Note: the PDK is modified. The flow below ran on IHP SG13G2 with a modified .lib file, in which the cells' delays, pin capacitances and power were randomly rescaled. The results are therefore not those of the original IHP SG13G2. The other PDK files (.lef, .gds, wire RC) are unchanged.

`config.mk`:
```
export PLATFORM = ihp-sg13g2
export DESIGN_NAME = mult_div_unit_flat
export DESIGN_NICKNAME = d
export VERILOG_FILES = /design/src/rtl/mult_div_unit_if.sv /design/src/rtl/mult_div_unit.sv /design/src/flat_wrapper.sv
export SDC_FILE = /design/constraint.sdc
export NUM_CORES = 1
export LEC_CHECK = 0
export BUFFER_PORTS_ARGS = -buffer_cell sg13g2_buf_2
export CORE_UTILIZATION = 62
export CTS_BUF_LIST = sg13g2_buf_4
export CTS_CLUSTER_DIAMETER = 200
export DETAILED_ROUTE_END_ITERATION = 12
export HOLD_SLACK_MARGIN = 0.1
export LIB_FILES = /design/modified/sg13g2_stdcell_typ_1p20V_25C.lib
export PLACE_DENSITY = 0.84
export SYNTH_ARGS = -nofsm -noshare
export SYNTH_HDL_FRONTEND = slang
export SYNTH_SLANG_ARGS = --single-unit
```
`constraint.sdc`:
```
create_clock -name clk -period 4.35 [get_ports clk]
set_input_delay 0.2175 -clock clk [delete_from_list [all_inputs] [get_ports clk]]
set_output_delay 0.2175 -clock clk [all_outputs]
set_load 0.01 [all_outputs]
```
`src/rtl/mult_div_unit_if.sv`:
```
// Bus between the control path and the multiply/divide unit:
// operation request, MTHI/MTLO writes, status pulses and HI/LO.
interface mult_div_unit_if #(
    parameter int WIDTH = 32
);
    logic             start;
    logic [1:0]       op;
    logic [WIDTH-1:0] a_in;
    logic [WIDTH-1:0] b_in;
    logic             mthi;
    logic             mtlo;
    logic [WIDTH-1:0] hi_wdata;
    logic [WIDTH-1:0] lo_wdata;
    logic             busy;
    logic             done;
    logic             div_zero;
    logic [WIDTH-1:0] hi;
    logic [WIDTH-1:0] lo;

    modport master (
        output start, op, a_in, b_in,
        output mthi, mtlo, hi_wdata, lo_wdata,
        input  busy, done, div_zero, hi, lo
    );

    modport slave (
        input  start, op, a_in, b_in,
        input  mthi, mtlo, hi_wdata, lo_wdata,
        output busy, done, div_zero, hi, lo
    );
endinterface

```
`src/rtl/mult_div_unit.sv`:
```
// Iterative MULT/MULTU/DIV/DIVU unit, one bit per clock.
// Works on magnitudes and fixes signs in the final state.
module mult_div_unit #(
    parameter int WIDTH = 32
) (
    input  logic             clk,
    input  logic             rst_n,
    mult_div_unit_if.slave   bus
);
    localparam int CW = $clog2(WIDTH + 1);

    typedef enum logic [1:0] {
        IDLE,
        CALC,
        FIX
    } state_t;

    state_t           state_q, state_d;
    logic             divop_q, divop_d;
    logic             neg_q, neg_d;
    logic             rneg_q, rneg_d;
    logic             dz_q, dz_d;
    logic [CW-1:0]    cnt_q, cnt_d;
    logic [WIDTH-1:0] opnd_q, opnd_d;
    logic [2*WIDTH-1:0] p_q, p_d;
    logic             done_q, done_d;
    logic             divz_q, divz_d;
    logic [WIDTH-1:0] hi_q, hi_d;
    logic [WIDTH-1:0] lo_q, lo_d;

    logic             sgn;
    logic [WIDTH-1:0] amag;
    logic [WIDTH-1:0] bmag;
    logic [WIDTH:0]   mul_sum;
    logic [WIDTH:0]   div_shift;
    logic [WIDTH:0]   div_diff;
    logic [2*WIDTH-1:0] prod_fix;
    logic [WIDTH-1:0] quot_fix;
    logic [WIDTH-1:0] rem_fix;

    // Datapath helpers: operand magnitudes, one iteration step, sign fix
    always_comb begin
        sgn = ~bus.op[0];
        amag = (sgn && bus.a_in[WIDTH-1]) ? ('0 - bus.a_in) : bus.a_in;
        bmag = (sgn && bus.b_in[WIDTH-1]) ? ('0 - bus.b_in) : bus.b_in;
        mul_sum = {1'b0, p_q[2*WIDTH-1:WIDTH]}
                + (p_q[0] ? {1'b0, opnd_q} : '0);
        div_shift = {p_q[2*WIDTH-1:WIDTH], p_q[WIDTH-1]};
        div_diff = div_shift - {1'b0, opnd_q};
        prod_fix = neg_q ? ('0 - p_q) : p_q;
        quot_fix = neg_q ? ('0 - p_q[WIDTH-1:0]) : p_q[WIDTH-1:0];
        rem_fix = rneg_q ? ('0 - p_q[2*WIDTH-1:WIDTH])
                         : p_q[2*WIDTH-1:WIDTH];
    end

    // Control FSM next state plus register updates
    always_comb begin
        state_d = state_q;
        divop_d = divop_q;
        neg_d = neg_q;
        rneg_d = rneg_q;
        dz_d = dz_q;
        cnt_d = cnt_q;
        opnd_d = opnd_q;
        p_d = p_q;
        hi_d = hi_q;
        lo_d = lo_q;
        done_d = 1'b0;
        divz_d = 1'b0;

        unique case (state_q)
            IDLE: begin
                if (bus.start) begin
                    divop_d = bus.op[1];
                    neg_d = sgn & (bus.a_in[WIDTH-1] ^ bus.b_in[WIDTH-1]);
                    rneg_d = sgn & bus.a_in[WIDTH-1];
                    dz_d = bus.op[1] && (bus.b_in == '0);
                    cnt_d = CW'(WIDTH);
                    // Multiply: |b| shifts out of the low half, |a| is added.
                    // Divide: |a| shifts into the remainder, |b| is subtracted.
                    opnd_d = bus.op[1] ? bmag : amag;
                    p_d = {{WIDTH{1'b0}}, bus.op[1] ? amag : bmag};
                    state_d = (bus.op[1] && (bus.b_in == '0)) ? FIX : CALC;
                end else begin
                    if (bus.mthi) hi_d = bus.hi_wdata;
                    if (bus.mtlo) lo_d = bus.lo_wdata;
                end
            end
            CALC: begin
                if (divop_q) begin
                    if (!div_diff[WIDTH]) begin
                        p_d = {div_diff[WIDTH-1:0], p_q[WIDTH-2:0], 1'b1};
                    end else begin
                        p_d = {div_shift[WIDTH-1:0], p_q[WIDTH-2:0], 1'b0};
                    end
                end else begin
                    p_d = {mul_sum, p_q[WIDTH-1:1]};
                end
                cnt_d = cnt_q - CW'(1);
                if (cnt_q == CW'(1)) state_d = FIX;
            end
            FIX: begin
                done_d = 1'b1;
                divz_d = dz_q;
                if (!dz_q) begin
                    if (divop_q) begin
                        hi_d = rem_fix;
                        lo_d = quot_fix;
                    end else begin
                        hi_d = prod_fix[2*WIDTH-1:WIDTH];
                        lo_d = prod_fix[WIDTH-1:0];
                    end
                end
                state_d = IDLE;
            end
            default: state_d = IDLE;
        endcase
    end

    // State and datapath registers
    always_ff @(posedge clk or negedge rst_n) begin
        if (!rst_n) begin
            state_q <= IDLE;
            divop_q <= 1'b0;
            neg_q <= 1'b0;
            rneg_q <= 1'b0;
            dz_q <= 1'b0;
            cnt_q <= '0;
            opnd_q <= '0;
            p_q <= '0;
            done_q <= 1'b0;
            divz_q <= 1'b0;
            hi_q <= '0;
            lo_q <= '0;
        end else begin
            state_q <= state_d;
            divop_q <= divop_d;
            neg_q <= neg_d;
            rneg_q <= rneg_d;
            dz_q <= dz_d;
            cnt_q <= cnt_d;
            opnd_q <= opnd_d;
            p_q <= p_d;
            done_q <= done_d;
            divz_q <= divz_d;
            hi_q <= hi_d;
            lo_q <= lo_d;
        end
    end

    assign bus.busy = (state_q != IDLE);
    assign bus.done = done_q;
    assign bus.div_zero = divz_q;
    assign bus.hi = hi_q;
    assign bus.lo = lo_q;
endmodule

```
`src/flat_wrapper.sv`:
```
// flat-port wrapper written by rule: the top's interface ports become plain ports
module mult_div_unit_flat 
#(
    parameter int WIDTH = 32
)
  (clk, rst_n, bus_start, bus_op, bus_a_in, bus_b_in, bus_mthi, bus_mtlo, bus_hi_wdata, bus_lo_wdata, bus_busy, bus_done, bus_div_zero, bus_hi, bus_lo);
  mult_div_unit_if #(.WIDTH(WIDTH)) bus_i ();
  input  logic clk;
  input  logic rst_n;
  input wire logic [$bits(bus_i.start)-1:0] bus_start;
  input wire logic [$bits(bus_i.op)-1:0] bus_op;
  input wire logic [$bits(bus_i.a_in)-1:0] bus_a_in;
  input wire logic [$bits(bus_i.b_in)-1:0] bus_b_in;
  input wire logic [$bits(bus_i.mthi)-1:0] bus_mthi;
  input wire logic [$bits(bus_i.mtlo)-1:0] bus_mtlo;
  input wire logic [$bits(bus_i.hi_wdata)-1:0] bus_hi_wdata;
  input wire logic [$bits(bus_i.lo_wdata)-1:0] bus_lo_wdata;
  output wire logic [$bits(bus_i.busy)-1:0] bus_busy;
  output wire logic [$bits(bus_i.done)-1:0] bus_done;
  output wire logic [$bits(bus_i.div_zero)-1:0] bus_div_zero;
  output wire logic [$bits(bus_i.hi)-1:0] bus_hi;
  output wire logic [$bits(bus_i.lo)-1:0] bus_lo;
  assign bus_i.start = bus_start;
  assign bus_i.op = bus_op;
  assign bus_i.a_in = bus_a_in;
  assign bus_i.b_in = bus_b_in;
  assign bus_i.mthi = bus_mthi;
  assign bus_i.mtlo = bus_mtlo;
  assign bus_i.hi_wdata = bus_hi_wdata;
  assign bus_i.lo_wdata = bus_lo_wdata;
  assign bus_busy = bus_i.busy;
  assign bus_done = bus_i.done;
  assign bus_div_zero = bus_i.div_zero;
  assign bus_hi = bus_i.hi;
  assign bus_lo = bus_i.lo;
  mult_div_unit #(.WIDTH(WIDTH)) u_core (.clk(clk), .rst_n(rst_n), .bus(bus_i));
endmodule
```
`ihp-sg13g2_excerpts/config.mk`:
```
# Some lines of ihp-sg13g2/config.mk
# A value set with ?= is a default, which the design's own settings replace.
export DONT_USE_CELLS += \
sg13g2_lgcp_1 \
sg13g2_sighold \
sg13g2_slgcp_1 \
sg13g2_dfrbp_2
export IO_PLACER_V ?= Metal2
export IO_PLACER_H ?= Metal3
export CORE_MARGIN ?= 17.5
export PLACE_DENSITY ?= 0.65
export MIN_ROUTING_LAYER    ?= Metal2
export MAX_ROUTING_LAYER    ?= Metal5
```
`ihp-sg13g2_excerpts/tech.lef`:
```
# Some lines of ihp-sg13g2/lef/sg13g2_tech.lef
LAYER Metal1
  TYPE ROUTING ;
  DIRECTION HORIZONTAL ;
  PITCH 0.42 ;
  WIDTH 0.16 ;
END Metal1
LAYER Metal2
  TYPE ROUTING ;
  DIRECTION VERTICAL ;
  PITCH 0.48 ;
  WIDTH 0.20 ;
END Metal2
LAYER Metal3
  TYPE ROUTING ;
  DIRECTION HORIZONTAL ;
  PITCH 0.42 ;
  WIDTH 0.20 ;
END Metal3
LAYER Metal4
  TYPE ROUTING ;
  DIRECTION VERTICAL ;
  PITCH 0.48 ;
  WIDTH 0.20 ;
END Metal4
LAYER Metal5
  TYPE ROUTING ;
  DIRECTION HORIZONTAL ;
  PITCH 0.42 ;
  WIDTH 0.20 ;
END Metal5
# Some lines of ihp-sg13g2/lef/sg13g2_stdcell.lef
SITE CoreSite
  CLASS CORE ;
  SIZE 0.48 BY 3.78 ;
END CoreSite
```
`ihp-sg13g2_excerpts/setRC.tcl`:
```
# Some lines of ihp-sg13g2/setRC.tcl
# kohm/um and pF/um, for estimates until the routed wires are extracted.
set_layer_rc -layer Metal2 -resistance 2.53519E-03 -capacitance 1.69121E-04
set_layer_rc -layer Metal3 -resistance 1.54329E-03 -capacitance 1.82832E-04
set_layer_rc -layer Metal4 -resistance 6.31424E-04 -capacitance 1.66454E-04
set_layer_rc -layer Metal5 -resistance 6.84051E-04 -capacitance 8.57431E-05
set_wire_rc -signal -resistance 2.07259E-03 -capacitance 1.73072E-04
set_wire_rc -clock -resistance 2.48603E-03 -capacitance 1.44812E-04
```
`ihp-sg13g2_excerpts/modified/cells.lib`:
```
/* Modified .lib (not the original IHP SG13G2 values) */
/* Excerpt of the modified library that the flow read. Cells: for some kinds of gate, the type with
   the most instances after synthesis of the first run. It also covers part of the worst setup path
   after synthesis of the first run. Some of that path's arcs have their delay table, with only the
   index points near the path's slews and loads. Of an arc's conditions, only those that set its
   delay on the path are kept. Further tables are examples, with their first few index points only.
   Other cells, attributes and tables are omitted. */
/* /design/modified/sg13g2_stdcell_typ_1p20V_25C.lib (modified) */
library (sg13g2_stdcell_typ_1p20V_25C) {
  delay_model : table_lookup;
  capacitive_load_unit (1,pf);
  leakage_power_unit : "1pW";
  time_unit : "1ns";
  voltage_unit : "1V";
  nom_voltage : 1.2;
  power_lut_template (POWER_7x7ds1) {
    variable_1 : input_transition_time;
    variable_2 : total_output_net_capacitance;
  }
  lu_table_template (TIMING_DELAY_7x7ds1) {
    variable_1 : input_net_transition;
    variable_2 : total_output_net_capacitance;
  }
  power_lut_template (passive_POWER_7x1ds1) {
    variable_1 : input_transition_time;
  }
  cell (sg13g2_a21o_1) {
    area : 12.7008;
    pin (X) {
      direction : "output";
      function : "((A1*A2)+B1)";
      timing () {
        related_pin : "B1";
        timing_sense : positive_unate;
        timing_type : combinational;
        when : "(A1 * !A2)";
        cell_fall (TIMING_DELAY_7x7ds1) {
          index_1 ("0.0186, 0.0966, 0.174");
          index_2 ("0.001, 0.0234");
          values ( \
            "0.09645, 0.165586", \
            "0.131129, 0.200662", \
            "0.156389, 0.227548" \
          );
        }
      }
    }
    pin (A1) {
      direction : "input";
      capacitance : 0.00260888;
      rise_capacitance : 0.00260158;
      fall_capacitance : 0.00261618;
    }
    pin (A2) {
      direction : "input";
      capacitance : 0.00269505;
      rise_capacitance : 0.00273733;
      fall_capacitance : 0.00265275;
    }
    pin (B1) {
      direction : "input";
      capacitance : 0.00252636;
      rise_capacitance : 0.00258812;
      fall_capacitance : 0.00246462;
    }
  }
  cell (sg13g2_a21oi_1) {
    area : 9.072;
    cell_leakage_power : 127.069;
    pin (Y) {
      direction : "output";
      function : "!((A1*A2)+B1)";
    }
    pin (A1) {
      direction : "input";
      capacitance : 0.00289336;
      rise_capacitance : 0.00286648;
      fall_capacitance : 0.00292024;
    }
    pin (A2) {
      direction : "input";
      capacitance : 0.00292751;
      rise_capacitance : 0.00297199;
      fall_capacitance : 0.00288303;
    }
    pin (B1) {
      direction : "input";
      capacitance : 0.00276316;
      rise_capacitance : 0.00283085;
      fall_capacitance : 0.00269548;
    }
  }
  cell (sg13g2_and2_1) {
    area : 9.072;
    cell_leakage_power : 169.26;
    pin (X) {
      direction : "output";
      function : "(A*B)";
    }
    pin (A) {
      direction : "input";
      capacitance : 0.00279682;
      rise_capacitance : 0.00279881;
      fall_capacitance : 0.00279481;
    }
    pin (B) {
      direction : "input";
      capacitance : 0.00278973;
      rise_capacitance : 0.00284845;
      fall_capacitance : 0.00273101;
    }
  }
  cell (sg13g2_and3_2) {
    area : 12.7008;
    pin (X) {
      direction : "output";
      function : "(A*B*C)";
      timing () {
        related_pin : "A";
        timing_sense : positive_unate;
        timing_type : combinational;
        cell_rise (TIMING_DELAY_7x7ds1) {
          index_1 ("0.0186, 0.0966");
          index_2 ("0.001, 0.0468");
          values ( \
            "0.181536, 0.325035", \
            "0.237631, 0.382211" \
          );
        }
      }
    }
    pin (A) {
      direction : "input";
      capacitance : 0.00280991;
      rise_capacitance : 0.0028058;
      fall_capacitance : 0.00281401;
    }
    pin (B) {
      direction : "input";
      capacitance : 0.00277636;
      rise_capacitance : 0.00282791;
      fall_capacitance : 0.0027248;
    }
    pin (C) {
      direction : "input";
      capacitance : 0.00278062;
      rise_capacitance : 0.00284456;
      fall_capacitance : 0.00271669;
    }
  }
  cell (sg13g2_buf_1) {
    area : 7.2576;
    cell_leakage_power : 65.087;
    pin (X) {
      direction : "output";
      function : "A";
    }
    pin (A) {
      direction : "input";
      capacitance : 0.00224076;
      rise_capacitance : 0.0022698;
      fall_capacitance : 0.00221171;
    }
  }
  cell (sg13g2_buf_8) {
    area : 23.5872;
    pin (X) {
      direction : "output";
      function : "A";
      timing () {
        related_pin : "A";
        timing_sense : positive_unate;
        timing_type : combinational;
        cell_fall (TIMING_DELAY_7x7ds1) {
          index_1 ("0.0186, 0.0966");
          index_2 ("0.001, 0.1872");
          values ( \
            "0.0996045, 0.203163", \
            "0.158313, 0.263783" \
          );
        }
      }
    }
    pin (A) {
      direction : "input";
      capacitance : 0.00848012;
      rise_capacitance : 0.00862176;
      fall_capacitance : 0.00833849;
    }
  }
  cell (sg13g2_dfrbpq_1) {
    area : 48.9888;
    cell_leakage_power : 449.254;
    pin (Q) {
      direction : "output";
      function : "IQ";
      timing () {
        related_pin : "CLK";
        timing_sense : non_unate;
        timing_type : rising_edge;
        cell_fall (TIMING_DELAY_7x7ds1) {
          index_1 ("0.0186, 0.0966");
          index_2 ("0.001, 0.0234");
          values ( \
            "0.131142, 0.17775", \
            "0.16311, 0.209825" \
          );
        }
      }
    }
    pin (CLK) {
      direction : "input";
      capacitance : 0.00279738;
      rise_capacitance : 0.00299904;
      fall_capacitance : 0.0025621;
      internal_power () {
        rise_power (passive_POWER_7x1ds1) {
          index_1 ("0.0186, 0.0966, 0.174");
          values ( \
            "0.0169016, 0.0163106, 0.016351" \
          );
        }
      }
    }
    pin (D) {
      direction : "input";
      capacitance : 0.00143382;
      rise_capacitance : 0.00142363;
      fall_capacitance : 0.00144402;
    }
    pin (RESET_B) {
      direction : "input";
      capacitance : 0.00513753;
      rise_capacitance : 0.00514756;
      fall_capacitance : 0.00512916;
    }
    ff (IQ,IQN) {
      clear : "RESET_B'";
      clocked_on : "CLK";
      next_state : "D";
    }
  }
  cell (sg13g2_inv_1) {
    area : 5.4432;
    cell_leakage_power : 75.6038;
    pin (Y) {
      direction : "output";
      function : "!(A)";
      timing () {
        related_pin : "A";
        timing_sense : negative_unate;
        timing_type : combinational;
        cell_rise (TIMING_DELAY_7x7ds1) {
          index_1 ("0.0186, 0.0966, 0.174");
          index_2 ("0.001, 0.0234");
          values ( \
            "0.0292019, 0.120554", \
            "0.0565634, 0.180878", \
            "0.0702322, 0.228663" \
          );
        }
      }
    }
    pin (A) {
      direction : "input";
      capacitance : 0.00289612;
      rise_capacitance : 0.00294839;
      fall_capacitance : 0.00284387;
    }
  }
  cell (sg13g2_mux2_1) {
    area : 18.144;
    cell_leakage_power : 150.267;
    pin (X) {
      direction : "output";
      function : "(!S*A0)+(S*A1)";
      timing () {
        related_pin : "A0";
        timing_sense : positive_unate;
        timing_type : combinational;
        cell_rise (TIMING_DELAY_7x7ds1) {
          index_1 ("0.0186, 0.0966, 0.174");
          index_2 ("0.001, 0.0234, 0.039");
          values ( \
            "0.103424, 0.195873, 0.253983", \
            "0.149915, 0.242799, 0.301036", \
            "0.181552, 0.275605, 0.334029" \
          );
        }
      }
    }
    pin (A0) {
      direction : "input";
      capacitance : 0.00283616;
      rise_capacitance : 0.00287947;
      fall_capacitance : 0.00279284;
    }
    pin (A1) {
      direction : "input";
      capacitance : 0.0029423;
      rise_capacitance : 0.00298544;
      fall_capacitance : 0.00289917;
    }
    pin (S) {
      direction : "input";
      capacitance : 0.00515132;
      rise_capacitance : 0.00519852;
      fall_capacitance : 0.00510411;
    }
  }
  cell (sg13g2_nand2_1) {
    area : 7.2576;
    cell_leakage_power : 55.247;
    pin (Y) {
      direction : "output";
      function : "!(A*B)";
    }
    pin (A) {
      direction : "input";
      capacitance : 0.00251076;
      rise_capacitance : 0.00254705;
      fall_capacitance : 0.00247447;
    }
    pin (B) {
      direction : "input";
      capacitance : 0.00259096;
      rise_capacitance : 0.00269355;
      fall_capacitance : 0.00248837;
    }
  }
  cell (sg13g2_nand4_1) {
    area : 10.8864;
    pin (Y) {
      direction : "output";
      function : "!(A*B*C*D)";
      timing () {
        related_pin : "C";
        timing_sense : negative_unate;
        timing_type : combinational;
        cell_fall (TIMING_DELAY_7x7ds1) {
          index_1 ("0.174, 0.3294");
          index_2 ("0.001, 0.0234");
          values ( \
            "0.178006, 0.454097", \
            "0.216394, 0.521987" \
          );
        }
      }
    }
    pin (A) {
      direction : "input";
      capacitance : 0.0024978;
      rise_capacitance : 0.00252515;
      fall_capacitance : 0.00247043;
    }
    pin (B) {
      direction : "input";
      capacitance : 0.002619;
      rise_capacitance : 0.00270307;
      fall_capacitance : 0.00253491;
    }
    pin (C) {
      direction : "input";
      capacitance : 0.00263529;
      rise_capacitance : 0.00273043;
      fall_capacitance : 0.00254016;
    }
    pin (D) {
      direction : "input";
      capacitance : 0.00260943;
      rise_capacitance : 0.0027155;
      fall_capacitance : 0.00250336;
    }
  }
  cell (sg13g2_nor2_1) {
    area : 7.2576;
    cell_leakage_power : 80.4358;
    pin (Y) {
      direction : "output";
      function : "!(A+B)";
    }
    pin (A) {
      direction : "input";
      capacitance : 0.00331434;
      rise_capacitance : 0.00328328;
      fall_capacitance : 0.00334541;
    }
    pin (B) {
      direction : "input";
      capacitance : 0.00318178;
      rise_capacitance : 0.00326212;
      fall_capacitance : 0.00310142;
    }
  }
  cell (sg13g2_nor4_2) {
    area : 21.7728;
    pin (Y) {
      direction : "output";
      function : "!(A+B+C+D)";
      timing () {
        related_pin : "A";
        timing_sense : negative_unate;
        timing_type : combinational;
        cell_rise (TIMING_DELAY_7x7ds1) {
          index_1 ("0.0186, 0.0966, 0.174");
          index_2 ("0.001, 0.0468");
          values ( \
            "0.155686, 0.54056", \
            "0.191324, 0.576968", \
            "0.21464, 0.604316" \
          );
        }
      }
    }
    pin (A) {
      direction : "input";
      capacitance : 0.00627718;
      rise_capacitance : 0.00620466;
      fall_capacitance : 0.00634969;
    }
    pin (B) {
      direction : "input";
      capacitance : 0.0062317;
      rise_capacitance : 0.00621279;
      fall_capacitance : 0.00625061;
    }
    pin (C) {
      direction : "input";
      capacitance : 0.00618255;
      rise_capacitance : 0.00621316;
      fall_capacitance : 0.00615193;
    }
    pin (D) {
      direction : "input";
      capacitance : 0.00603203;
      rise_capacitance : 0.00623336;
      fall_capacitance : 0.00583069;
    }
  }
  cell (sg13g2_o21ai_1) {
    area : 9.072;
    cell_leakage_power : 101.312;
    pin (Y) {
      direction : "output";
      function : "!((A1+A2)*B1)";
      timing () {
        related_pin : "A1";
        timing_sense : negative_unate;
        timing_type : combinational;
        cell_rise (TIMING_DELAY_7x7ds1) {
          index_1 ("0.0186, 0.0966");
          index_2 ("0.001, 0.0234, 0.039");
          values ( \
            "0.062831, 0.210209, 0.311125", \
            "0.0896274, 0.24067, 0.341852" \
          );
        }
      }
      internal_power () {
        related_pin : "B1";
        rise_power (POWER_7x7ds1) {
          index_1 ("0.0186, 0.0966");
          index_2 ("0.001, 0.0234, 0.039");
          values ( \
            "0.00234755, 0.00305944, 0.00304888", \
            "0.00213496, 0.00273227, 0.00278629" \
          );
        }
      }
    }
    pin (A1) {
      direction : "input";
      capacitance : 0.00249495;
      rise_capacitance : 0.00256349;
      fall_capacitance : 0.0024264;
    }
    pin (A2) {
      direction : "input";
      capacitance : 0.00247204;
      rise_capacitance : 0.00261038;
      fall_capacitance : 0.00233371;
    }
    pin (B1) {
      direction : "input";
      capacitance : 0.00237513;
      rise_capacitance : 0.00244172;
      fall_capacitance : 0.00230853;
    }
  }
  cell (sg13g2_or2_1) {
    area : 9.072;
    cell_leakage_power : 104.554;
    pin (X) {
      direction : "output";
      function : "(A+B)";
    }
    pin (A) {
      direction : "input";
      capacitance : 0.00190094;
      rise_capacitance : 0.00189366;
      fall_capacitance : 0.00190821;
    }
    pin (B) {
      direction : "input";
      capacitance : 0.00176878;
      rise_capacitance : 0.0018087;
      fall_capacitance : 0.00172886;
    }
  }
  cell (sg13g2_or4_1) {
    area : 14.5152;
    pin (X) {
      direction : "output";
      function : "(A+B+C+D)";
      timing () {
        related_pin : "B";
        timing_sense : positive_unate;
        timing_type : combinational;
        cell_fall (TIMING_DELAY_7x7ds1) {
          index_1 ("0.0186, 0.0966");
          index_2 ("0.001, 0.0234");
          values ( \
            "0.165006, 0.244115", \
            "0.189144, 0.268396" \
          );
        }
      }
    }
    pin (A) {
      direction : "input";
      capacitance : 0.00199264;
      rise_capacitance : 0.00200279;
      fall_capacitance : 0.0019825;
    }
    pin (B) {
      direction : "input";
      capacitance : 0.00192281;
      rise_capacitance : 0.00194983;
      fall_capacitance : 0.00189579;
    }
    pin (C) {
      direction : "input";
      capacitance : 0.00189758;
      rise_capacitance : 0.00193683;
      fall_capacitance : 0.00185833;
    }
    pin (D) {
      direction : "input";
      capacitance : 0.00183436;
      rise_capacitance : 0.00191466;
      fall_capacitance : 0.00175407;
    }
  }
  cell (sg13g2_xnor2_1) {
    area : 14.5152;
    cell_leakage_power : 216.191;
    pin (Y) {
      direction : "output";
      function : "!(A^B)";
      timing () {
        related_pin : "B";
        timing_sense : non_unate;
        timing_type : combinational;
        cell_rise (TIMING_DELAY_7x7ds1) {
          index_1 ("0.0186, 0.0966, 0.174");
          index_2 ("0.001, 0.0234");
          values ( \
            "0.0617534, 0.236075", \
            "0.0988252, 0.283252", \
            "0.122075, 0.328151" \
          );
        }
      }
      internal_power () {
        related_pin : "B";
        rise_power (POWER_7x7ds1) {
          index_1 ("0.0186, 0.0966");
          index_2 ("0.001, 0.0234");
          values ( \
            "0.00930695, 0.00926827", \
            "0.00891244, 0.00909689" \
          );
        }
      }
    }
    pin (A) {
      direction : "input";
      capacitance : 0.00421634;
      rise_capacitance : 0.00424124;
      fall_capacitance : 0.00419145;
    }
    pin (B) {
      direction : "input";
      capacitance : 0.00381623;
      rise_capacitance : 0.00383221;
      fall_capacitance : 0.00380026;
    }
  }
}
```
Results with the modified .lib:
* Cells and area after synthesis of the first run, for the excerpt's cell types
** Cells by type
- o21ai_1 :: number 306, area 2776.0 sq um
- nand2_1 :: number 277, area 2010.4 sq um
- buf_1 :: number 233, area 1691.0 sq um
- a21oi_1 :: number 176, area 1596.7 sq um
- dfrbpq_1 :: number 174, area 8524.1 sq um
- nor2_1 :: number 162, area 1175.7 sq um
- xnor2_1 :: number 149, area 2162.8 sq um
- mux2_1 :: number 91, area 1651.1 sq um
- inv_1 :: number 83, area 451.8 sq um
- a21o_1 :: number 54, area 685.8 sq um
- and2_1 :: number 49, area 444.5 sq um
- or2_1 :: number 25, area 226.8 sq um
- nand4_1 :: number 20, area 217.7 sq um
- or4_1 :: number 11, area 159.7 sq um
- buf_8 :: number 7, area 165.1 sq um
- nor4_2 :: number 5, area 108.9 sq um
- and3_2 :: number 1, area 12.7 sq um
- types not in the excerpt (18) :: number 505, area 5713.0 sq um
- all cells :: number 2328, area 29773.7 sq um

* Cell delays on the worst setup path before layout of the first run
No wires, ideal clock.
** Launch
- Path type :: register to register
- Clock arrival at the launching flip-flop :: 0.0000 ns
** Arcs
- dfrbpq_1 :: timing arc CLK to Q, edges rise to fall, input slew 0.0000 ns, fanout 1, load 0.0083 pF, arc delay 0.1388 ns, arrival at the output 0.1388 ns
- buf_8 :: timing arc A to X, edges fall to fall, input slew 0.0302 ns, fanout 6, load 0.0203 pF, arc delay 0.1191 ns, arrival at the output 0.2579 ns
- nor4_2 :: timing arc A to Y, edges fall to rise, input slew 0.0373 ns, fanout 3, load 0.0088 pF, arc delay 0.2302 ns, arrival at the output 0.4881 ns
- nand4_1 :: timing arc C to Y, edges rise to fall, input slew 0.1926 ns, fanout 1, load 0.0035 pF, arc delay 0.2139 ns, arrival at the output 0.7020 ns
- buf_4 :: timing arc A to X, edges fall to fall, input slew 0.1323 ns, fanout 3, load 0.0100 pF, arc delay 0.1860 ns, arrival at the output 0.8880 ns
- nor4_2 :: timing arc D to Y, edges fall to rise, input slew 0.0433 ns, fanout 4, load 0.0113 pF, arc delay 0.1855 ns, arrival at the output 1.0734 ns
- nand3_1 :: timing arc A to Y, edges rise to fall, input slew 0.2231 ns, fanout 1, load 0.0035 pF, arc delay 0.1634 ns, arrival at the output 1.2369 ns
- buf_4 :: timing arc A to X, edges fall to fall, input slew 0.1267 ns, fanout 5, load 0.0117 pF, arc delay 0.1850 ns, arrival at the output 1.4218 ns
- or4_1 :: timing arc B to X, edges fall to fall, input slew 0.0446 ns, fanout 1, load 0.0035 pF, arc delay 0.1819 ns, arrival at the output 1.6038 ns
- buf_4 :: timing arc A to X, edges fall to fall, input slew 0.0399 ns, fanout 3, load 0.0066 pF, arc delay 0.1209 ns, arrival at the output 1.7247 ns
- or3_1 :: timing arc C to X, edges fall to fall, input slew 0.0336 ns, fanout 1, load 0.0035 pF, arc delay 0.1151 ns, arrival at the output 1.8398 ns
- buf_4 :: timing arc A to X, edges fall to fall, input slew 0.0328 ns, fanout 4, load 0.0090 pF, arc delay 0.1182 ns, arrival at the output 1.9580 ns
- o21ai_1 :: timing arc A1 to Y, edges fall to rise, input slew 0.0359 ns, fanout 1, load 0.0086 pF, arc delay 0.1192 ns, arrival at the output 2.0772 ns
- buf_8 :: timing arc A to X, edges rise to rise, input slew 0.1148 ns, fanout 9, load 0.0249 pF, arc delay 0.1723 ns, arrival at the output 2.2495 ns
- and3_2 :: timing arc A to X, edges rise to rise, input slew 0.0478 ns, fanout 1, load 0.0086 pF, arc delay 0.2265 ns, arrival at the output 2.4760 ns
- buf_8 :: timing arc A to X, edges rise to rise, input slew 0.0765 ns, fanout 8, load 0.0240 pF, arc delay 0.1470 ns, arrival at the output 2.6230 ns
- and2_2 :: timing arc B to X, edges rise to rise, input slew 0.0443 ns, fanout 1, load 0.0086 pF, arc delay 0.1789 ns, arrival at the output 2.8019 ns
- buf_8 :: timing arc A to X, edges rise to rise, input slew 0.0614 ns, fanout 5, load 0.0296 pF, arc delay 0.1389 ns, arrival at the output 2.9408 ns
- a21oi_2 :: timing arc A2 to Y, edges rise to fall, input slew 0.0475 ns, fanout 1, load 0.0038 pF, arc delay 0.0612 ns, arrival at the output 3.0021 ns
- xnor2_1 :: timing arc B to Y, edges fall to rise, input slew 0.0681 ns, fanout 1, load 0.0030 pF, arc delay 0.1012 ns, arrival at the output 3.1032 ns
- a21oi_1 :: timing arc A2 to Y, edges rise to fall, input slew 0.0856 ns, fanout 1, load 0.0025 pF, arc delay 0.0804 ns, arrival at the output 3.1836 ns
- a21o_1 :: timing arc B1 to X, edges fall to fall, input slew 0.0542 ns, fanout 1, load 0.0014 pF, arc delay 0.1136 ns, arrival at the output 3.2972 ns
** At the end point
- Data arrival time :: 3.2972 ns
- Required time :: 4.2480 ns
- Slack :: 0.9508 ns

Results with the modified .lib:
==> results of run 1 <==
## repair_timing
action,4_1_cts,5_1_grt
resized for setup,0,2
setup buffers,0,9
hold endpoints to repair,124,3
endpoints found under the setup margin,0,2
hold buffers,159,3
## sequential cells by signal (all words and copies together), names as in the netlist, 2 cells and up
name,count
u_core.state_q,2
u_core.bus.lo,32
u_core.bus.hi,32
u_core.p_q,64
u_core.opnd_q,32
u_core.cnt_q,6
## power groups by stage
stage	clock network, mW	registers (mW)	logic [mW]
final	1.24	5.44	6.81
after floorplan	0	5.16	5.42
after global placement	0	5.45	6.24
after detailed placement	0	5.48	6.39
after CTS	1.22	5.41	6.63
after global routing	1.31	5.50	7.30
## worst paths after layout
| check | to | startpoint | slack (ns) |
|---|---|---|---|
| setup / recovery | u_core.opnd_q[31]$_DFFE_PN0P_ | bus_b_in[0] | 0.03 |
| hold / removal | u_core.p_q[15]$_DFFE_PN0P_ | bus_b_in[15] | 0.11 |
| setup reg to reg | u_core.bus.hi[3]$_DFFE_PN0P_ | u_core.p_q[0]$_DFFE_PN0P_ | 0.26 |
| hold reg to reg | u_core.opnd_q[28]$_DFFE_PN0P_ | u_core.opnd_q[28]$_DFFE_PN0P_ | 0.27 |
| max in group asynchronous | u_core.p_q[46]$_DFFE_PN0P_ | rst_n | 2.42 |
| min in group asynchronous | u_core.bus.lo[5]$_DFFE_PN0P_ | rst_n | 0.43 |
## tightest hold or removal path, stage by stage
cell      delay, ns
buf_2          0.11
xnor2_1        0.17
a221oi_1       0.15
a21oi_1        0.07
o21ai_1        0.05
## logic make-up (layout without fill, tap and decap cells)
| logic type | count (synthesis) | after routing |
|---|---|---|
| and+or+nand+nor | 805 | 805 |
| AOI/OAI and AO/OA | 654 | 654 |
| buffers and inverters | 384 | 758 |
| xor gates and xnor gates | 220 | 220 |
| DFF | 174 | 174 |
| muxes | 91 | 91 |
## stage by stage
step	hold slack [ns]	power (mW)	util
floorplan	0.2403	10.58	-
global placement	0.2506	11.69	0.6540
detailed placement	0.2562	11.87	0.6540
CTS	0.1006	13.26	0.7258
global route	0.1078	14.10	0.7285
finish	0.1064	13.49	0.7285
## routing by layer
metal | GRT usage | wire [µm]
Metal4 | 0.02316 | 9384
Metal3 | 0.2279 | 32890
Metal5 | 0.0003739 | 180
Metal2 | 0.4118 | 38790
## cell type report
cell class | instances | area (µm²)
fill | 2134 | 12810
sequential | 174 | 8524
multi-input combinational | 1770 | 18310
inverter | 83 | 451.8
timing repair buffer | 612 | 6285
clock inverter | 14 | 76.20
clock buffer | 49 | 711.2
## cells in the mapped netlist
master    instances  area [µm²]
nor2b_1          49       444.5
inv_1            83       451.8
and2_2            1       10.89
o21ai_1         306        2776
buf_4            18       261.3
a21oi_1         176        1597
or3_1            19       241.3
and4_1            5       72.58
or4_1            11       159.7
nand4_1          20       217.7
a21o_1           54       685.8
nand3_1          47       426.4
dfrbpq_1        174        8524
nor2_1          162        1176
and3_2            1       12.70
nor4_1           24       261.3
xor2_1           71        1031
or2_1            25       226.8
buf_1           233        1691
nor3_1           38       344.7
a22oi_1          63       683.5
buf_8             7       165.1
and2_1           49       444.5
nor2b_2           1       12.70
nor3_2            2       32.66
nand2_1         277        2010
nor4_2            5       108.9
nand3b_1          8       101.6
a21oi_2           5       72.58
a221oi_1         50       725.8
and3_1           13       165.1
mux2_1           91        1651
nand2b_1         48       435.5
xnor2_1         149        2163
buf_2            43       390.1
==> metrics.csv, run 1 <==
stage,metric,value,unit
placed_design,gp_congestion,0.6130,
worst_setup_path,cp-start-kind,primary input,
route,drt-initial-drc-count,1947,
route,viasPerCell,7.058,
power_and_ir_drop,p_sw,4.143,mW
power_and_ir_drop,cellLeakagePower,989.9,nW
sta,finalWorstSetupSlack,0.03041,ns
placed_design,io_buffers,201,
yosys,synth_warnings,1,
power_and_ir_drop,internal_power,9.344,mW
sta,skew,0.04193,ns
floorplan,die_w,254.2,µm
worst_setup_path,cp.buffers_inverters,4,
yosys,synthSimpleGateAreaFrac,0.2319,
hold_path,min_path_type,in2reg,
worst_setup_path,path_cells,"dlygate4sd3_1, buf_2, nor4_2, and4_1, nand4_1, or4_1, nand2b_2, nor4_2, nand2b_1, nor3_2, o21ai_1, dlygate4sd3_1, nor2_1, a21oi_1, dlygate4sd3_1, o21ai_1",
sta,drv_slew,0,
yosys,muxShareOfSynthArea,0.05546,
placed_design,dp.cells,2468,
worst_setup_path,crit_path_end_kind,flop,
route,vias,19070,
run_status,violations,max-fanout violations,
yosys,synth_comb_area_leader,simple AND/OR/NAND/NOR gates,
clock_network,insertion_delay,0.72,ns
worst_setup_path,path_delay_family,simple AND/OR/NAND/NOR gates,
placed_design,dp_hpwl,59920,µm
sta,min_period_over_period,0.9930,
power_and_ir_drop,p_clk_frac,0.092,
sta,worst_pin_slew,0.8012,ns
floorplan,pin_count,202,
clock_network,numCtsBuffers,49,
yosys,synth_nets,2463,
route,drt_wl_total,81240,µm
yosys,seq_area_frac_synth,0.2863,
sta,setup_viol,0,
yosys,syn_inst,2328,
run_status,outcome,finished with violations,
yosys,synth_compound_area_frac,0.2197,
layout,syn2layout_area_growth,15.37,%
yosys,synth_xor_area_frac,0.1073,
layout,layout_common_cells,"o21ai_1, nand2_1, buf_1",
worst_setup_path,cp_max_fo,6,
power_and_ir_drop,p_per_area,392.6,nW/µm²
worst_setup_path,required,4.94,ns
placed_design,dp_slack,0.4995,ns
route,antenna_left,0,
floorplan,rows,57,
grt,grt_max_degree,17,
clock_network,root_buffer,buf_4,
sta,finalSetupTns,0,ns
route,wl_per_cell,30.07,µm
grt,first_global_vias,17540,
sta,drv_fanout,1,
worst_setup_path,cp.arrival,4.91,ns
yosys,avgSynthCellArea,12.79,µm²
route,first_pass_iters,5,
run,drv_cap,0,
worst_setup_path,max_stage_delay,0.65,ns
clock_network,cts.clk_slew.worst_paths,0.08,ns
floorplan,die_area,64590,µm²
layout,fin_cells,2702,
worst_setup_path,cpMaxStageDelayCell,dlygate4sd3_1,
layout,drive_gt1_frac,0.1007,
grt,track_usage,0.1603,
clock_network,htreeDepth,5,
grt,grt_pass1_wl,123000,µm
yosys,ys_ff_latch,174,
floorplan,tapCellCount,0,
layout,fin_nets,2825,
clock_network,clock_path_buffers,3,
layout,diodes,0,
grt,gr-total-overflow,0,
sta,relSlewSlack,0.6805,
power_and_ir_drop,combPwrFrac,0.505,
sta,timing.final.crit_period,4.320,ns
sta,final_hold_viol_count,0,
power_and_ir_drop,swShare,0.3072,
placed_design,place_area,30840,µm²
yosys,synth.distinct_cells,35,
grt,antenna_found_initial,0,
power_and_ir_drop,ir_drop,0.009974,V
worst_setup_path,crit_cells,16,
floorplan,start_util,0.6314,
hold_path,whs_path_depth,5,
yosys,syn_area,29780,µm²
worst_setup_path,crit_type,in2reg,
route,drc,0,
power_and_ir_drop,p_seq_frac,0.403,
sta,fmax,0.2315,GHz
layout,fin_area,34350,µm²
floorplan,core_area,47160,µm²
clock_network,cts_tree,done,
worst_setup_path,worst_r2r_path_depth,14,
worst_setup_path,cp_common_cell,dlygate4sd3_1,
floorplan,die-height,254.2,µm
clock_network,cts.sinks,174,
layout,layout_commonest_cell,o21ai_1,
Power figures use the tool's default switching activity.
==> run 2: changes to the inputs <==
--- a/config.mk
+++ b/config.mk
@@ -6,13 +6,15 @@
 export NUM_CORES = 1
 export LEC_CHECK = 0
 export BUFFER_PORTS_ARGS = -buffer_cell sg13g2_buf_2
-export CORE_UTILIZATION = 62
+export CELL_PAD_IN_SITES_DETAIL_PLACEMENT = 1
+export CELL_PAD_IN_SITES_GLOBAL_PLACEMENT = 1
+export CORE_UTILIZATION = 47
 export CTS_BUF_LIST = sg13g2_buf_4
 export CTS_CLUSTER_DIAMETER = 200
 export DETAILED_ROUTE_END_ITERATION = 12
 export HOLD_SLACK_MARGIN = 0.1
 export LIB_FILES = /design/modified/sg13g2_stdcell_typ_1p20V_25C.lib
-export PLACE_DENSITY = 0.84
+export PLACE_DENSITY_LB_ADDON = 0.1
 export SYNTH_ARGS = -nofsm -noshare
 export SYNTH_HDL_FRONTEND = slang
 export SYNTH_SLANG_ARGS = --single-unit
Results with the modified .lib:
==> metrics.csv, run 2 (synthesized netlist as in run 1, its figures left out) <==
stage,metric,value,unit
floorplan,core_area,62630,µm²
placed_design,gp_congestion,0.5535,
layout,fin_cells,2703,
sta,drv_fanout,1,
route,wl_per_cell,32.95,µm
layout,top_register,u_core.p_q,
route,metal2_length,46730,µm
sta,drv_slew,0,
worst_setup_path,crit_path_end_kind,flop,
layout,syn2layout_area_growth,15.53,%
grt,antenna_found_initial,0,
route,drc,0,
clock_network,numCtsBuffers,49,
power_and_ir_drop,cellLeakagePower,1670,nW
clock_network,htreeDepth,5,
sta,timing.final.crit_period,4.350,ns
run_status,outcome,finished with violations,
grt,gr-total-overflow,0,
sta,min_period_over_period,1.000,
worst_setup_path,cp.arrival,4.96,ns
worst_setup_path,worst_r2r_path_depth,15,
power_and_ir_drop,ir_drop,0.01095,V
grt,grt_max_degree,17,
floorplan,tapCellCount,0,
layout,n_fill_cell,4509,
floorplan,pin_count,202,
worst_setup_path,required,4.96,ns
hold_path,min_path_type,in2reg,
layout,diodes,0,
placed_design,dp_slack,0.4994,ns
clock_network,cts_tree,done,
run,drv_cap,0,
grt,first_global_vias,18450,
worst_setup_path,crit_type,in2reg,
sta,fmax,0.2299,GHz
floorplan,die_w,286.7,µm
sta,finalWorstSetupSlack,0.00007994,ns
layout,largest_reg_flops,64,
layout,layout_commonest_cell,o21ai_1,
grt,track_usage,0.1394,
clock_network,clock_path_buffers,3,
layout,layout_common_cells,"o21ai_1, nand2_1, buf_1",
power_and_ir_drop,power.total,13.75,mW
floorplan,start_util,0.4754,
route,drt_wl_total,89070,µm
worst_setup_path,cp_max_fo,6,
layout,sequential_cell_area,8524,µm²
sta,relSlewSlack,0.6581,
sta,setup_viol,0,
worst_setup_path,max_stage_delay,0.64,ns
hold_path,whs_path_depth,5,
route,vias,18150,
clock_network,root_buffer,buf_4,
sta,final_hold_viol_count,0,
layout,drive_gt1_frac,0.09952,
clock_network,cts.clk_slew.worst_paths,0.08,ns
worst_setup_path,cp_common_cell,dlygate4sd3_1,
floorplan,die-height,286.7,µm
sta,skew,0.03309,ns
layout,multi_input_area,18310,µm²
route,wl_metal3,38240,µm
grt,grt_pass1_wl,134100,µm
worst_setup_path,cp-start-kind,primary input,
placed_design,dp_hpwl,68560,µm
power_and_ir_drop,p_per_area,399.8,nW/µm²
floorplan,rows,66,
route,antenna_left,0,
clock_network,insertion_delay,0.75,ns
layout,utilization,0.5493,
run_status,violations,max-fanout violations,
worst_setup_path,cpMaxStageDelayCell,dlygate4sd3_1,
layout,fin_nets,2826,
clock_network,cts.sinks,174,
route,drt-initial-drc-count,1224,
sta,worst_pin_slew,0.8574,ns
placed_design,io_buffers,201,
route,wl_metal4,4071,µm
floorplan,die_area,82200,µm²
placed_design,dp.cells,2470,
route,first_pass_iters,4,
worst_setup_path,path_cells,"dlygate4sd3_1, buf_2, nor4_2, and4_1, nand4_1, or4_1, nand2b_2, nor4_2, nand2b_1, nor3_2, o21ai_1, dlygate4sd3_1, nor2_1, a21oi_1, dlygate4sd3_1, o21ai_1",
route,viasPerCell,6.716,
==> run 2: area by class of cell <==
cell class	instances	share of cell area
multi-input combinational	1770	0.5322
sequential	174	0.2478
timing repair buffer	613	0.1840
clock inverter	14	0.002215
inverter	83	0.01313
clock buffer	49	0.02068
==> run 2: metrics by stage <==
stage,TNS (ns),hold slack (ns),instance area (µm²)
after global routing,-0.07216,0.1093,34400
final,0,0.1182,34400
after floorplan,0,0.2403,29780
after CTS,0,0.1044,34300
after global placement,0,0.2509,30870
after detailed placement,0,0.2641,30870
==> run 2: critical path: cells and delay by family <==
| kind | cells | cell delay [ns] |
|---|---|---|
| AND/OR/NAND/NOR | 9 | 2.43 |
| buffers and inverters | 4 | 2.08 |
| AO/OA/AOI/OAI | 3 | 0.23 |
==> run 2: final timing paths <==
check / slack [ns] / from / endpoint
worst max register to register: 0.41 / u_core.p_q[0]$_DFFE_PN0P_ / u_core.p_q[62]$_DFFE_PN0P_
worst min register to register: 0.28 / u_core.bus.hi[6]$_DFFE_PN0P_ / u_core.bus.hi[6]$_DFFE_PN0P_
min in group asynchronous: 0.68 / rst_n / u_core.bus.lo[16]$_DFFE_PN0P_
worst min-delay path: 0.12 / bus_b_in[13] / u_core.p_q[13]$_DFFE_PN0P_
max in group asynchronous: 2.27 / rst_n / u_core.p_q[39]$_DFFE_PN0P_
worst max-delay path: 0.00008 / bus_b_in[0] / u_core.opnd_q[31]$_DFFE_PN0P_
==> run 2: repair_timing <==
action,CTS,global route
endpoints found under the hold margin,128,3
hold buffers,162,3
endpoints found under the setup margin,0,6
setup buffers,0,5
gates resized for setup,0,2
==> run 2: report_power, final <==
part           total [mW]  internal [mW]  switching [mW]
clock                1.24          0.774           0.470
combinational        7.07           3.74            3.33
sequential           5.44           4.90           0.538
==> run 2: routing by layer <==
metal	vias to the layer above	track usage	share of wire
Metal3	556	0.2134	0.43
Metal5	-	0	0.00035
Metal1	8745	-	-
Metal4	6	0.006110	0.046
Metal2	8847	0.3518	0.52
==> run 3: changes to the inputs <==
--- a/config.mk
+++ b/config.mk
@@ -5,10 +5,11 @@
 export SDC_FILE = /design/constraint.sdc
 export NUM_CORES = 1
 export LEC_CHECK = 0
+export ABC_AREA = 1
 export BUFFER_PORTS_ARGS = -buffer_cell sg13g2_buf_2
 export CELL_PAD_IN_SITES_DETAIL_PLACEMENT = 1
 export CELL_PAD_IN_SITES_GLOBAL_PLACEMENT = 1
-export CORE_UTILIZATION = 47
+export CORE_UTILIZATION = 46
 export CTS_BUF_LIST = sg13g2_buf_4
 export CTS_CLUSTER_DIAMETER = 200
 export DETAILED_ROUTE_END_ITERATION = 12
==> constraint.sdc (replaced) <==
create_clock -name clk -period 4.35 [get_ports clk]
set_input_delay 0.6525 -clock clk [delete_from_list [all_inputs] [get_ports clk]]
set_output_delay 0.6525 -clock clk [all_outputs]
set_load 0.01 [all_outputs]
Results with the modified .lib:
==> metrics.csv, run 3 <==
stage,metric,value,unit
run_status,outcome,finished with violations,
run_status,violations,"max-fanout violations, negative setup slack",
yosys,syn_area,25870,µm²
grt,first_global_vias,16450,
layout,sequential_cell_area,8528,µm²
power_and_ir_drop,p_per_area,421.2,nW/µm²
sta,final_hold_viol_count,0,
layout,utilization,0.5499,
yosys,avgSynthCellArea,12.08,µm²
route,wl_per_cell,30.45,µm
route,vias,16570,
yosys,yosysMostFrequentCell,o21ai_1,
clock_network,htreeDepth,5,
layout,syn2layout_area_growth,17.91,%
worst_setup_path,crit_path_end_kind,flop,
yosys,synth_common_cells,"o21ai_1, nand2_1, inv_1",
floorplan,die_w,272.1,µm
floorplan,start_util,0.4664,
yosys,yosysTopAreaCellShare,0.3296,
worst_setup_path,required,4.93,ns
run,drv_cap,0,
floorplan,tapCellCount,0,
route,metal2_length,42890,µm
clock_network,clock_path_buffers,3,
yosys,seq_area_frac_synth,0.3296,
route,drc,0,
clock_network,root_buffer,buf_4,
floorplan,die-height,272.1,µm
worst_setup_path,cp.arrival,6.07,ns
sta,skew,0.02496,ns
sta,setup_viol,42,
layout,multi_input_area,14550,µm²
sta,drv_slew,0,
yosys,synth_warnings,1,
worst_setup_path,path_delay_family,buffers and inverters,
layout,fin_area,30500,µm²
sta,drv_fanout,1,
placed_design,dp.cells,2480,
power_and_ir_drop,cellLeakagePower,1397,nW
placed_design,place_area,28520,µm²
route,first_pass_iters,5,
sta,worst_pin_slew,0.6127,ns
sta,fmax,0.1820,GHz
layout,largest_reg_flops,64,
placed_design,gp_congestion,0.5458,
route,wl_metal4,5886,µm
grt,track_usage,0.1366,
layout,top_register,u_core.p_q,
grt,grt_max_degree,17,
clock_network,insertion_delay,0.69,ns
route,wl_metal3,31730,µm
route,drt-initial-drc-count,1078,
layout,drive_gt1_frac,0.1403,
yosys,syn_inst,2142,
yosys,yosysTopAreaCell,dfrbpq_1,
worst_setup_path,max_stage_delay,0.32,ns
layout,fin_cells,2645,
route,viasPerCell,6.264,
yosys,ys_ff_latch,174,
layout,layout_commonest_cell,o21ai_1,
sta,rsz0062_at_grt,yes,
grt,gr-total-overflow,0,
worst_setup_path,cp-start-kind,flop,
yosys,synthTopCellsByArea,"dfrbpq_1, o21ai_1, nand2_1",
clock_network,hold_buffers,0,
placed_design,io_buffers,201,
layout,layout_common_cells,"o21ai_1, buf_1, nand2_1",
sta,finalWorstSetupSlack,-1.145,ns
yosys,synth_nets,2277,
worst_setup_path,cpMaxStageDelayCell,nand3_1,
sta,relSlewSlack,0.7557,
power_and_ir_drop,ir_drop,0.006905,V
floorplan,die_area,74050,µm²
worst_setup_path,crit_type,reg2reg,
clock_network,cts.clk_slew.worst_paths,0.08,ns
grt,antenna_found_initial,0,
yosys,synth.distinct_cells,37,
layout,n_fill_cell,4312,
clock_network,cts_tree,done,
floorplan,core_area,55460,µm²
floorplan,rows,62,
hold_path,min_path_type,in2reg,
clock_network,numCtsBuffers,49,
floorplan,pin_count,202,
worst_setup_path,cp_max_fo,2,
route,antenna_left,0,
clock_network,cts.sinks,174,
grt,grt_pass1_wl,117600,µm
worst_setup_path,cp_common_cell,buf_1,
route,drt_wl_total,80550,µm
placed_design,dp_hpwl,63660,µm
layout,diodes,0,
layout,fin_nets,2768,
yosys,ys.flop_type,dfrbpq_1,
sta,timing.final.crit_period,5.495,ns
worst_setup_path,cp.buffers_inverters,21,
sta,min_period_over_period,1.263,
-- run 3: cell types whose count changed after synthesis, sizes merged, moves of 49 or more --
cell / delta
buf: -126
and2: -49
nor2: +60
mux2: -91
inv: +174
a221oi: -50
o21ai: +136
-- run 3: final timing paths --
path	startpoint	endpoint	slack, ns	depth (start not counted)
setup / recovery	u_core.p_q[0]$_DFFE_PN0P_	u_core.bus.lo[20]$_DFFE_PN0P_	-1.14	37
hold / removal	bus_lo_wdata[29]	u_core.bus.lo[29]$_DFFE_PN0P_	0.21	3
setup reg to reg	u_core.p_q[0]$_DFFE_PN0P_	u_core.bus.lo[20]$_DFFE_PN0P_	-1.14	37
hold reg to reg	u_core.bus.hi[27]$_DFFE_PN0P_	u_core.bus.hi[27]$_DFFE_PN0P_	0.28	2
max in group asynchronous	rst_n	u_core.opnd_q[13]$_DFFE_PN0P_	2.66	4
min in group asynchronous	rst_n	u_core.bus.lo[15]$_DFFE_PN0P_	0.35	1
-- run 3: tightest hold or removal path: cells and delay by family --
family | cells | cell delay [ns]
buf+inv | 1 | 0.09
compound gates | 2 | 0.14
-- run 3: stage by stage --
| stage | total power [mW] | setup TNS, ns | hold slack, ns | worst slack (ns) |
|---|---|---|---|---|
| finish | 12.85 | -26.25 | 0.2144 | -1.145 |
| global route | 13.54 | -47.06 | 0.1401 | -1.469 |
| CTS | 12.35 | -7.276 | 0.1806 | -0.3322 |
| detailed placement | 11.12 | -12.02 | 0.2615 | -0.6745 |
| global placement | 10.93 | -3.690 | 0.2587 | -0.4451 |
| floorplan | 9.194 | -0.4022 | 0.2598 | -0.1074 |
-- run 3: area by class of cell --
cell class                      count  area share
Timing Repair Buffer              615      0.1690
Multi-Input combinational cell   1536      0.4769
Clock buffer                       49     0.02332
Sequential cell                   174      0.2796
Clock inverter                     14    0.002499
Inverter                          257     0.04860
-- run 3: layer usage --
metal,GRT usage,part of all wire,up-vias
Metal4,0.01642,0.073,12
Metal3,0.1962,0.39,608
Metal5,0,0.00048,-
Metal2,0.3503,0.53,7831
Metal1,-,-,8117
-- run 3: power breakdown --
part | internal, mW | switching (mW) | total [mW]
logic | 3.23 | 3.03 | 6.26
registers | 4.86 | 0.503 | 5.36
clock network | 0.772 | 0.452 | 1.23
total | 8.86 | 3.98 | 12.8
-- run 3: cells by family (layout without fill, tap and decap cells) --
family / count (synthesis) / count (layout) / share of synthesized area
DFF: 174 / 174 / 0.3296
buffers and inverters: 432 / 935 / 0.1167
AOI/OAI and AO/OA: 713 / 713 / 0.2598
xor gates and xnor gates: 158 / 158 / 0.08867
and+or+nand+nor: 665 / 665 / 0.2053
-- run 3: repair_timing --
item | in CTS | in global routing
pin swaps | 1 | 40
gates resized for setup | 13 | 69
endpoints found under the setup margin | 57 | 78
setup buffers | 30 | 88
